## src/rtl/fifo_wr_arbiter.sv

```systemverilog
// Two-requester write arbiter for a shared FIFO: bursts are granted alternately with no idle bubble on handover.
// Define ARB_BURST_LIMIT_EN to end a burst after MAX_BURST acked beats.
module fifo_wr_arbiter #(
   parameter int DATA_WIDTH = 16,
   parameter int MAX_BURST  = 4
) (
   input  logic                  clk,
   input  logic                  reset,
   input  logic                  req0,
   input  logic                  req1,
   input  logic                  last0,
   input  logic                  last1,
   input  logic [DATA_WIDTH-1:0] din0,
   input  logic [DATA_WIDTH-1:0] din1,
   output logic                  ack0,
   output logic                  ack1,
   input  logic                  fifo_full,
   output logic                  fifo_wr,
   output logic [DATA_WIDTH-1:0] fifo_wdata,
   output logic [1:0]            gnt,
   output logic [15:0]           beats_total
);

   if (MAX_BURST < 1 || MAX_BURST > 255) begin : g_bad_max_burst
      $error("fifo_wr_arbiter: MAX_BURST must be in 1..255");
   end

   typedef enum logic [1:0] {
      IDLE = 2'd0,
      GNT0 = 2'd1,
      GNT1 = 2'd2
   } state_t;

   state_t      state_q, state_d;
   logic        ptr_q, ptr_d;
   logic [15:0] beats_q, beats_d;
   logic        cur_req, cur_ack, cur_last;
   logic        limit_hit;
   logic        burst_end;

   always_comb begin
      gnt = 2'b00;
      case (state_q)
         GNT0:    gnt = 2'b01;
         GNT1:    gnt = 2'b10;
         default: gnt = 2'b00;
      endcase
   end

   // Reset also masks acks so nothing is written while the state is being cleared.
   assign ack0       = gnt[0] & req0 & ~fifo_full & ~reset;
   assign ack1       = gnt[1] & req1 & ~fifo_full & ~reset;
   assign fifo_wr    = ack0 | ack1;
   assign fifo_wdata = gnt[1] ? din1 : din0;

   assign cur_req  = gnt[1] ? req1  : req0;
   assign cur_ack  = ack0 | ack1;
   assign cur_last = gnt[1] ? last1 : last0;

`ifdef ARB_BURST_LIMIT_EN
   localparam logic [7:0] BURST_LAST = 8'(MAX_BURST - 1);

   logic [7:0] bcnt_q, bcnt_d;

   assign limit_hit = cur_ack && (bcnt_q == BURST_LAST);

   always_comb begin
      bcnt_d = bcnt_q;
      if (burst_end || state_q == IDLE) begin
         bcnt_d = 8'd0;
      end else if (cur_ack) begin
         bcnt_d = bcnt_q + 8'd1;
      end
   end

   always_ff @(posedge clk) begin
      if (reset) begin
         bcnt_q <= 8'd0;
      end else begin
         bcnt_q <= bcnt_d;
      end
   end
`else
   assign limit_hit = 1'b0;
`endif

   // An abandoned request ends the burst just like an acked last beat.
   assign burst_end = (state_q != IDLE) &&
                      (~cur_req || (cur_ack && cur_last) || limit_hit);

   always_comb begin
      state_d = state_q;
      ptr_d   = ptr_q;
      beats_d = beats_q + {15'd0, fifo_wr};
      case (state_q)
         IDLE: begin
            if (req0 && (!req1 || !ptr_q)) begin
               state_d = GNT0;
            end else if (req1) begin
               state_d = GNT1;
            end
         end
         GNT0: begin
            if (burst_end) begin
               ptr_d   = 1'b1;
               state_d = req1 ? GNT1 : IDLE;
            end
         end
         GNT1: begin
            if (burst_end) begin
               ptr_d   = 1'b0;
               state_d = req0 ? GNT0 : IDLE;
            end
         end
         default: state_d = IDLE;
      endcase
   end

   always_ff @(posedge clk) begin
      if (reset) begin
         state_q <= IDLE;
         ptr_q   <= 1'b0;
         beats_q <= 16'd0;
      end else begin
         state_q <= state_d;
         ptr_q   <= ptr_d;
         beats_q <= beats_d;
      end
   end

   assign beats_total = beats_q;

endmodule
```

## config.mk

```make
export PLATFORM = asap7
export DESIGN_NAME = fifo_wr_arbiter
export DESIGN_NICKNAME = d
export VERILOG_FILES = /design/src/rtl/fifo_wr_arbiter.sv
export SDC_FILE = /design/constraint.sdc
export NUM_CORES = 1
export LEC_CHECK = 0
export ABC_AREA = 1
export BUFFER_PORTS_ARGS = -buffer_cell BUFx2_ASAP7_75t_R
export CAP_MARGIN = 0
export CELL_PAD_IN_SITES_DETAIL_PLACEMENT = 0
export CELL_PAD_IN_SITES_GLOBAL_PLACEMENT = 1
export CORE_UTILIZATION = 36
export CORNER = BC
export DETAILED_ROUTE_END_ITERATION = 10
export PLACE_DENSITY = 0.84
export SLEW_MARGIN = 10
export SYNTH_ARGS = -nofsm -noshare
export SYNTH_HDL_FRONTEND = slang
export SYNTH_SLANG_ARGS = --single-unit
```

## constraint.sdc

```tcl
# times in ps, capacitances in fF
create_clock -name clk -period 214 [get_ports clk]
set_input_delay 10.7 -clock clk [delete_from_list [all_inputs] [get_ports clk]]
set_output_delay 10.7 -clock clk [all_outputs]
set_load 0.5 [all_outputs]
```

==> flow_summary.json, run 1 <==
{
  "num_vias": 1957,
  "use_m4": 0.02192,
  "hold_path_class": "primary input to register",
  "synthCells": 200,
  "clkTransAtPathRegs_ps": 25,
  "regToRegSetupSlack_ps": 15,
  "period_share": 0.9676,
  "insertion_delay_ps": 34,
  "endpoint_kind": "primary output",
  "arrival_ps": 196,
  "rr_startpoint": "state_q[1]$_SDFFE_PP0P_",
  "ir_worst_vdd_uv": 2753,
  "skew_ps": 2.483,
  "cts_hold_buf": 0,
  "yosys-top-cells-area": "DFFHQNx1 (24%), AND3x1 (13%), AO21x1 (8.5%), NAND3x1 (8.5%), NOR2x1 (7.3%)",
  "worstHoldEndpoint": "beats_total[11]$_SDFF_PP0_",
  "rsz0062_at_grt": "false",
  "drive_gt1_frac": 0.4029,
  "globalRouteTotalUtil": 0.06499,
  "power_density_nw_per_um2": 12140,
  "drv_slew": 0,
  "synth_ff_type": "DFFHQNx1",
  "multiInputGateArea_um2": 14.64,
  "syn_area_um2": 22.64,
  "firstDrtPassIters": 2,
  "wirelength_um": 517,
  "rows": 29,
  "synth.largest_area_cell": "DFFHQNx1",
  "tritoncts": "done",
  "root_buffer": "BUFx2",
  "path_buf_inv": 4,
  "clock.fmax_ghz": 4.829,
  "numCtsBuffers": 3,
  "post-dp-hpwl_um": 429.1,
  "syn_nets": 239,
  "insertedDiodeCount": 0,
  "port_buffers": 75,
  "synthArstFlopShare": 0,
  "period_minus_slack_ps": 207.1,
  "max_cap_viol_count": 0,
  "status": "complete, no violations",
  "cts.sinks": 19,
  "crit_chain": "INVx4, BUFx3, NAND2x2, BUFx3, AO21x1, BUFx2",
  "worstHoldPathCells": 3,
  "fp.coreArea_um2": 61.73,
  "power.total_uw": 362.6,
  "fin_tns_setup_ps": 0,
  "min_from": "reset",
  "setup_viol": 0,
  "cp_top_family": "buffers and inverters",
  "grt_start_max_net_pins": 17,
  "hold_violations": 0,
  "dp_slack_ps": 9.865,
  "yosysUniqueCellTypes": 25,
  "die-area_um2": 98.60,
  "wl_per_cell_um": 1.539,
  "die_h_um": 9.930,
  "drt-initial-drc-count": 38,
  "final_nets": 318,
  "critPathLaunch": "state_q[1]$_SDFFE_PP0P_",
  "cp_max_fo": 16,
  "yosysWarnings": 1,
  "reg2reg_depth": 7,
  "maxSlewHeadroom": 0.7694,
  "initial_core_util": 0.3668,
  "h-tree-depth": 1,
  "p_leak_uw": 0.01789,
  "overflow": 0,
  "yosysSeqAreaShare": 0.2447,
  "grt-busiest-layer": "M2",
  "via_per_inst": 5.824,
  "worst_pin_slew_ps": 73.79,
  "m3_usage": 0.1184,
  "post_synth.cell_area_avg_um2": 0.1132,
  "nFillCells": 334,
  "timing.critical_path.mode_cell": "BUFx3",
  "yosysMostFrequentCell": "AND3x1",
  "area_growth_pct": 31.87,
  "synth.top_cell.area_share": 0.2447,
  "slowest_delay_ps": 59,
  "grt_pass1_wl_um": 854,
  "clockBufferDepth": 2,
  "cp.required_ps": 203,
  "grt_pass1_vias": 1877,
  "crit_slowest_cell": "DFFHQNx2",
  "start_kind": "register",
  "ys_seq_elements": 19,
  "crit_type": "register to primary output",
  "drcViolationCount": 0,
  "finalWorstSetupSlack_ps": 6.930,
  "ios": 76,
  "chipWidth_um": 9.930,
  "use_m2": 0.1582,
  "area.sequential_um2": 5.555,
  "yosys-top-cells-count": "AND3x1 (33), INVx1 (30), AO21x1 (22)",
  "gp_congestion": 0.5278,
  "r2r_end": "state_q[0]$_SDFFE_PP0P_",
  "ant_nets": 0
}
routing by layer:
| layer | vias up | wire length (µm) |
|---|---|---|
| M3 | 118 | 216 |
| M7 | - | 0 |
| M6 | 0 | 0 |
| M1 | 807 | - |
| M5 | 0 | 14 |
| M2 | 1011 | 219 |
| M4 | 21 | 67 |
cell type report:
class                      count  share of cell area
clock buffer                   4            0.009766
inverter                      34             0.05371
multi-input combinational    139              0.4902
sequential                    19              0.1860
tap                           58             0.05664
timing repair buffer          82              0.2036
worst min-delay path, delay by kind of cell:
family	cells	cell delay [ps]
AOI/OAI and AO/OA	1	8
buffers and inverters	2	31
flip-flops by register name, indices dropped and copies added, names as in the netlist:
signal and count:
state_q 2, ptr_q 1, beats_total 16
kinds of logic (layout without fill, tap and decap cells):
group	Yosys count	after routing	share of synthesized area
xor gates and xnor gates	1	1	0.007083
DFF	19	19	0.2447
buffers and inverters	42	120	0.1088
and+or+nand+nor	92	92	0.4327
AOI/OAI and AO/OA	46	46	0.2067
report_power, final:
group	leakage (µW)	switching (µW)	internal [µW]
Combinational	0.0145	73.0	75.8
Clock	0.000174	42.9	25.1
Sequential	0.00317	6.97	139
Total	0.0179	123	240
layout by cell type (no fill, tap or decap), types with 2 or more instances in the layout:
master / netlist / final
NAND3x1: 12 / 12
DFFHQNx1: 19 / 18
INVx4: 2 / 2
AND3x1: 33 / 33
NAND2x2: 3 / 3
NAND2x1: 11 / 11
AO21x1: 22 / 22
AOI21x1: 12 / 12
NAND3x2: 2 / 2
INVx2: 2 / 2
OA21x2: 3 / 3
BUFx2: 5 / 79
BUFx3: 1 / 7
NOR2x1: 19 / 19
AND2x2: 6 / 6
INVx1: 30 / 30
NOR2x2: 3 / 3
OAI21x1: 8 / 8
worst max-delay path by stage:
stage	slack, ps	cells past startpoint	end
2_1_floorplan	27	9	ptr_q$_SDFFE_PP0P_
3_3_place_gp	13	7	beats_total[10]$_SDFF_PP0_
3_5_place_dp	10	7	state_q[0]$_SDFFE_PP0P_
4_1_cts	3	6	fifo_wdata[11]
5_1_grt	2	6	fifo_wdata[14]
6_report	7	6	fifo_wdata[10]
stage by stage:
stage	std cells	hold WS (ps)	instance area, µm²	utilization
after floorplan	200	29.16	22.64	-
after global placement	332	42.61	29.55	0.4787
after detailed placement	332	42.62	29.55	0.4787
after CTS	336	3.778	29.85	0.4835
after global routing	336	5.504	29.86	0.4837
final	336	4.288	29.86	0.4837
timing repair:
action,4_1_cts,5_1_grt
setup buffers,0,0
setup endpoints to repair,0,17
resized for setup,0,1
No activity file was read; power rests on OpenSTA's default activity.
==> run 2, diff against run 1 <==
--- a/config.mk
+++ b/config.mk
@@ -6,14 +6,14 @@
 export NUM_CORES = 1
 export LEC_CHECK = 0
 export ABC_AREA = 1
-export BUFFER_PORTS_ARGS = -buffer_cell BUFx2_ASAP7_75t_R
 export CAP_MARGIN = 0
 export CELL_PAD_IN_SITES_DETAIL_PLACEMENT = 0
 export CELL_PAD_IN_SITES_GLOBAL_PLACEMENT = 1
-export CORE_UTILIZATION = 36
+export CORE_UTILIZATION = 46
 export CORNER = BC
 export DETAILED_ROUTE_END_ITERATION = 10
-export PLACE_DENSITY = 0.84
+export DONT_BUFFER_PORTS = 1
+export PLACE_DENSITY = 0.83
 export SLEW_MARGIN = 10
 export SYNTH_ARGS = -nofsm -noshare
 export SYNTH_HDL_FRONTEND = slang
==> run 2 against run 1 <==
Compared with the run above:
- clock power grew 91%
- non-clock buffer count shrank 72
- cell area shrank 17%
- critical path depth grew 2
- flip-flop and latch count is the same
- via count shrank 18%
- first-iteration DRC count shrank 39%
- hold slack lost 1.7 ps
- register-to-register slack lost 5 ps
==> flow_summary.json, run 2 (synthesis results as in run 1) <==
{
  "maxSlewHeadroom": 0.7980,
  "nFillCells": 243,
  "worstHoldPathCells": 4,
  "period_share": 0.9539,
  "port_buffers": 0,
  "numCtsBuffers": 3,
  "largest_reg_flops": 16,
  "wl_per_cell_um": 1.840,
  "firstDrtPassIters": 3,
  "drcViolationCount": 0,
  "endpoint_kind": "register",
  "arrival_ps": 235,
  "die_h_um": 9.015,
  "setup_viol": 0,
  "tritoncts": "done",
  "cts.sinks": 19,
  "grt_start_max_net_pins": 20,
  "drt-initial-drc-count": 23,
  "fin_tns_setup_ps": 0,
  "drv_slew": 0,
  "gp_congestion": 0.4988,
  "hold_violations": 0,
  "hold_slack_ps": 2.589,
  "post-dp-hpwl_um": 398.4,
  "cp.required_ps": 244,
  "final_nets": 246,
  "skew_ps": 3.298,
  "wirelength_um": 471,
  "clkTransAtPathRegs_ps": 26,
  "hold_path_class": "primary input to register",
  "die-area_um2": 81.27,
  "crit_type": "register to register",
  "via_per_inst": 6.277,
  "status": "complete, no violations",
  "finalWorstSetupSlack_ps": 9.861,
  "h-tree-depth": 1,
  "wl_m4_um": 82,
  "grt_pass1_wl_um": 718,
  "reg2reg_depth": 8,
  "p_leak_uw": 0.01474,
  "place_inst": 247,
  "rsz0062_at_grt": "false",
  "fp.coreArea_um2": 47.02,
  "clock.fmax_ghz": 4.899,
  "grt_pass1_vias": 1594,
  "power_density_nw_per_um2": 15490,
  "start_kind": "register",
  "layout_commonest_cell": "AND3x1",
  "ir_worst_vdd_uv": 5409,
  "wl_m3_um": 223,
  "dp_slack_ps": 12.60,
  "regToRegSetupSlack_ps": 10,
  "cp_max_fo": 19,
  "ant_nets": 0,
  "insertion_delay_ps": 36,
  "area_growth_pct": 9.400,
  "min_from": "req0",
  "max_cap_viol_count": 0,
  "worst_pin_slew_ps": 64.62,
  "r2r_end": "beats_total[11]$_SDFF_PP0_",
  "final_cell_mix": "AND3x1 (33), INVx1 (30), AO21x1 (22)",
  "wl_m2_um": 147,
  "rows": 25,
  "layout.cells.non_filler": 256,
  "ios": 76,
  "initial_core_util": 0.4816,
  "rr_startpoint": "state_q[0]$_SDFFE_PP0P_",
  "root_buffer": "BUFx2",
  "dpl-instance-area_um2": 23.74,
  "worstHoldEndpoint": "state_q[0]$_SDFFE_PP0P_",
  "clockBufferDepth": 2,
  "final_design_area_no_fill_um2": 24.77,
  "chipWidth_um": 9.015,
  "insertedDiodeCount": 0,
  "drive_gt1_frac": 0.1942,
  "period_minus_slack_ps": 204.1,
  "globalRouteTotalUtil": 0.07019,
  "num_vias": 1607,
  "overflow": 0
}
## run 2: cell count changes in the layout (fill, tap and decap cells not counted), sizes merged
cell and delta:
BUF -72
## run 2: worst max-delay path by stage
| stage | startpoint | to | slack (ps) | depth (start not counted) |
|---|---|---|---|---|
| 6_report | state_q[0]$_SDFFE_PP0P_ | beats_total[11]$_SDFF_PP0_ | 10 | 8 |
| 5_1_grt | state_q[0]$_SDFFE_PP0P_ | beats_total[11]$_SDFF_PP0_ | 0.7 | 8 |
| 4_1_cts | state_q[0]$_SDFFE_PP0P_ | beats_total[11]$_SDFF_PP0_ | 4 | 8 |
| 3_5_place_dp | state_q[1]$_SDFFE_PP0P_ | beats_total[9]$_SDFF_PP0_ | 13 | 8 |
| 3_3_place_gp | state_q[0]$_SDFFE_PP0P_ | beats_total[9]$_SDFF_PP0_ | 16 | 7 |
| 2_1_floorplan | state_q[1]$_SDFFE_PP0P_ | ptr_q$_SDFFE_PP0P_ | 27 | 9 |
## run 2: metrics by stage
step / utilization / total power [µW]
after floorplan: - / 254.0
after global placement: 0.5048 / 254.4
after detailed placement: 0.5048 / 256.1
after CTS: 0.5265 / 384.7
after global routing: 0.5268 / 392.5
final: 0.5268 / 383.8
## run 2: repair_timing
action | CTS | global route
hold buffers | 5 | 0
gates resized for setup | 0 | 1
setup buffers | 0 | 0
setup endpoints to repair | 0 | 1
hold endpoints to repair | 16 | 0
## run 2: critical path: stages (launching register included)
cell	delay, ps
DFFHQNx2	57
BUFx6f	24
NOR2x2	18
NAND3x1	16
AOI21x1	24
NAND3x1	23
OAI21x1	11
AOI21x1	8
BUFx2	15
## run 2: where the power goes
group          internal (µW)  switching [µW]
clock                   81.1            48.9
sequential               139            7.33
combinational           46.4            61.2
total                    266             117
## run 2: routing by layer
layer  global-route usage  part of all wire  vias up
M1                      -                 -      663
M2                 0.1245              0.31      826
M3                 0.1529              0.47       97
M4                0.04167              0.17       21
M5                0.02126             0.038        0
M6                      0                 0        0
M7                      0                 0        -
## run 2: cell type report
cell class              count  area (µm²)  share of cell area
flip-flops and latches     19       5.555              0.2242
inverters                  34       1.604             0.06474
repair buffers             10      0.8602             0.03473
clock buffers               4      0.6561             0.02649
multi-input cells         139       14.64              0.5909
well taps                  50       1.458             0.05886
==> run 3, diff against run 2 <==
--- a/config.mk
+++ b/config.mk
@@ -9,11 +9,14 @@
 export CAP_MARGIN = 0
 export CELL_PAD_IN_SITES_DETAIL_PLACEMENT = 0
 export CELL_PAD_IN_SITES_GLOBAL_PLACEMENT = 1
-export CORE_UTILIZATION = 46
+export CORE_UTILIZATION = 47
 export CORNER = BC
+export CTS_BUF_LIST = BUFx2_ASAP7_75t_R
 export DETAILED_ROUTE_END_ITERATION = 10
 export DONT_BUFFER_PORTS = 1
-export PLACE_DENSITY = 0.83
+export HOLD_SLACK_MARGIN = 3.0
+export PLACE_DENSITY = 0.85
+export RECOVER_POWER = 100
 export SLEW_MARGIN = 10
 export SYNTH_ARGS = -nofsm -noshare
 export SYNTH_HDL_FRONTEND = slang
==> run 3 against run 2 <==
Compared with the run above:
- clock power shrank 48%
- hold slack improved by 0.76 ps
- global-route usage is 0.30 points higher
- count of clock-buffer cells in the layout stayed put
- cell count is 0.39% lower
- sequential power barely moved
==> flow_summary.json, run 3 (synthesis results as in run 1) <==
{
  "power_density_nw_per_um2": 13220,
  "grt_start_max_net_pins": 22,
  "fin_tns_setup_ps": 0,
  "num_vias": 1690,
  "wl_m3_um": 218,
  "overflow": 0,
  "wl_m2_um": 148,
  "h-tree-depth": 1,
  "firstDrtPassIters": 3,
  "clock.fmax_ghz": 4.852,
  "nFillCells": 257,
  "globalRouteTotalUtil": 0.07319,
  "period_share": 0.9631,
  "setup_viol": 0,
  "via_per_inst": 6.627,
  "cp.required_ps": 238,
  "gp_congestion": 0.5241,
  "max_cap_viol_count": 0,
  "slowest_delay_ps": 54,
  "fp.coreArea_um2": 46.66,
  "crit_chain": "BUFx3, NOR2x2, NAND3x1, AOI21x1, NAND3x1, OAI21x1, AOI21x1",
  "layout_commonest_cell": "AND3x1",
  "largest_reg_flops": 16,
  "drcViolationCount": 0,
  "ir_worst_vdd_uv": 2749,
  "insertedDiodeCount": 0,
  "numCtsBuffers": 3,
  "cts.sinks": 19,
  "tritoncts": "done",
  "start_kind": "register",
  "die_h_um": 8.940,
  "final_nets": 245,
  "intPower_uw": 208.5,
  "grt_pass1_wl_um": 746,
  "wl_m4_um": 63,
  "rr_startpoint": "state_q[0]$_SDFFE_PP0P_",
  "dp_slack_ps": 9.263,
  "rows": 25,
  "root_buffer": "BUFx2",
  "crit_slowest_cell": "DFFHQNx1",
  "arrival_ps": 231,
  "worst_pin_slew_ps": 75.96,
  "power.total_uw": 319.6,
  "rsz0062_at_grt": "false",
  "cp_max_fo": 21,
  "pwr-share-comb": 0.337,
  "crit_type": "register to register",
  "hold_violations": 0,
  "pwr-share-seq": 0.454,
  "ios": 76,
  "min_from": "req0",
  "wl_per_cell_um": 1.863,
  "die-area_um2": 79.92,
  "top_layer_used": "M5",
  "grt_pass1_vias": 1656,
  "chipWidth_um": 8.940,
  "clockBufferDepth": 2,
  "ant_nets": 0,
  "drive_gt1_frac": 0.1707,
  "finalWorstSetupSlack_ps": 7.893,
  "p_leak_uw": 0.01408,
  "post-dp-hpwl_um": 391.2,
  "pwr-share-clk": 0.210,
  "multiInputGateArea_um2": 14.52,
  "endpoint_kind": "register",
  "maxSlewHeadroom": 0.7626,
  "wirelength_um": 475,
  "status": "complete, no violations",
  "port_buffers": 0,
  "area.sequential_um2": 5.540,
  "p_sw_frac": 0.3477,
  "initial_core_util": 0.4853,
  "area_growth_pct": 6.760,
  "clkTransAtPathRegs_ps": 23,
  "skew_ps": 2.901,
  "final_cell_mix": "AND3x1 (33), INVx1 (31), AO21x1 (22)",
  "period_minus_slack_ps": 206.1,
  "drt-initial-drc-count": 15,
  "hold_path_class": "primary input to register",
  "cts_setup_buffers": 0,
  "drv_slew": 0,
  "critPathLaunch": "state_q[0]$_SDFFE_PP0P_",
  "cts_resized": 0,
  "netSwitchingPower_uw": 111.1,
  "insertion_delay_ps": 34
}
[run 3: power groups by stage]
stage / registers (µW) / clock network, µW / logic (µW)
global route: 145 / 72.6 / 112
CTS: 145 / 67.8 / 108
floorplan: 152 / 0 / 102
global placement: 150 / 0 / 102
detailed placement: 151 / 0 / 104
finish: 145 / 67.0 / 108
[run 3: layout make-up]
cell class                      instances  area share
Multi-Input combinational cell        139      0.6007
Sequential cell                        19      0.2292
Inverter                               34     0.06574
Tap cell                               50     0.06031
Timing Repair Buffer                    9     0.03197
Clock buffer                            4     0.01206
[run 3: per-layer routing]
layer / vias up / global-route usage
M1: 661 / -
M2: 853 / 0.1423
M3: 124 / 0.1392
M4: 52 / 0.03358
M5: 0 / 0.04560
M7: - / 0
M6: 0 / 0
[run 3: repair_timing]
action | 4_1_cts | 5_1_grt
setup endpoints to repair | 0 | 0
hold buffers | 5 | 0
endpoints found under the hold margin | 16 | 0
[run 3: final timing paths]
kind	end	slack, ps	cells after the start
min reg2reg	beats_total[3]$_SDFF_PP0_	48	2
min	state_q[0]$_SDFFE_PP0P_	3	4
max reg2reg	beats_total[11]$_SDFF_PP0_	8	7
max	beats_total[11]$_SDFF_PP0_	8	7
[run 3: worst max-delay path: cells and delay by family, from the launching register on]
| kind | cells | cell delay [ps] |
|---|---|---|
| AOI/OAI and AO/OA | 3 | 43 |
| DFF | 1 | 54 |
| buffers and inverters | 1 | 35 |
| and+or+nand+nor | 3 | 62 |
[run 3: per-stage QoR]
step | std cells | area (µm²) | utilization | hold slack (ps)
floorplan | 200 | 22.64 | - | 29.16
global placement | 246 | 23.65 | 0.5069 | 6.640
detailed placement | 246 | 23.65 | 0.5069 | 6.960
CTS | 255 | 24.30 | 0.5209 | 3.174
global route | 255 | 24.17 | 0.5181 | 3.329
finish | 255 | 24.17 | 0.5181 | 3.348
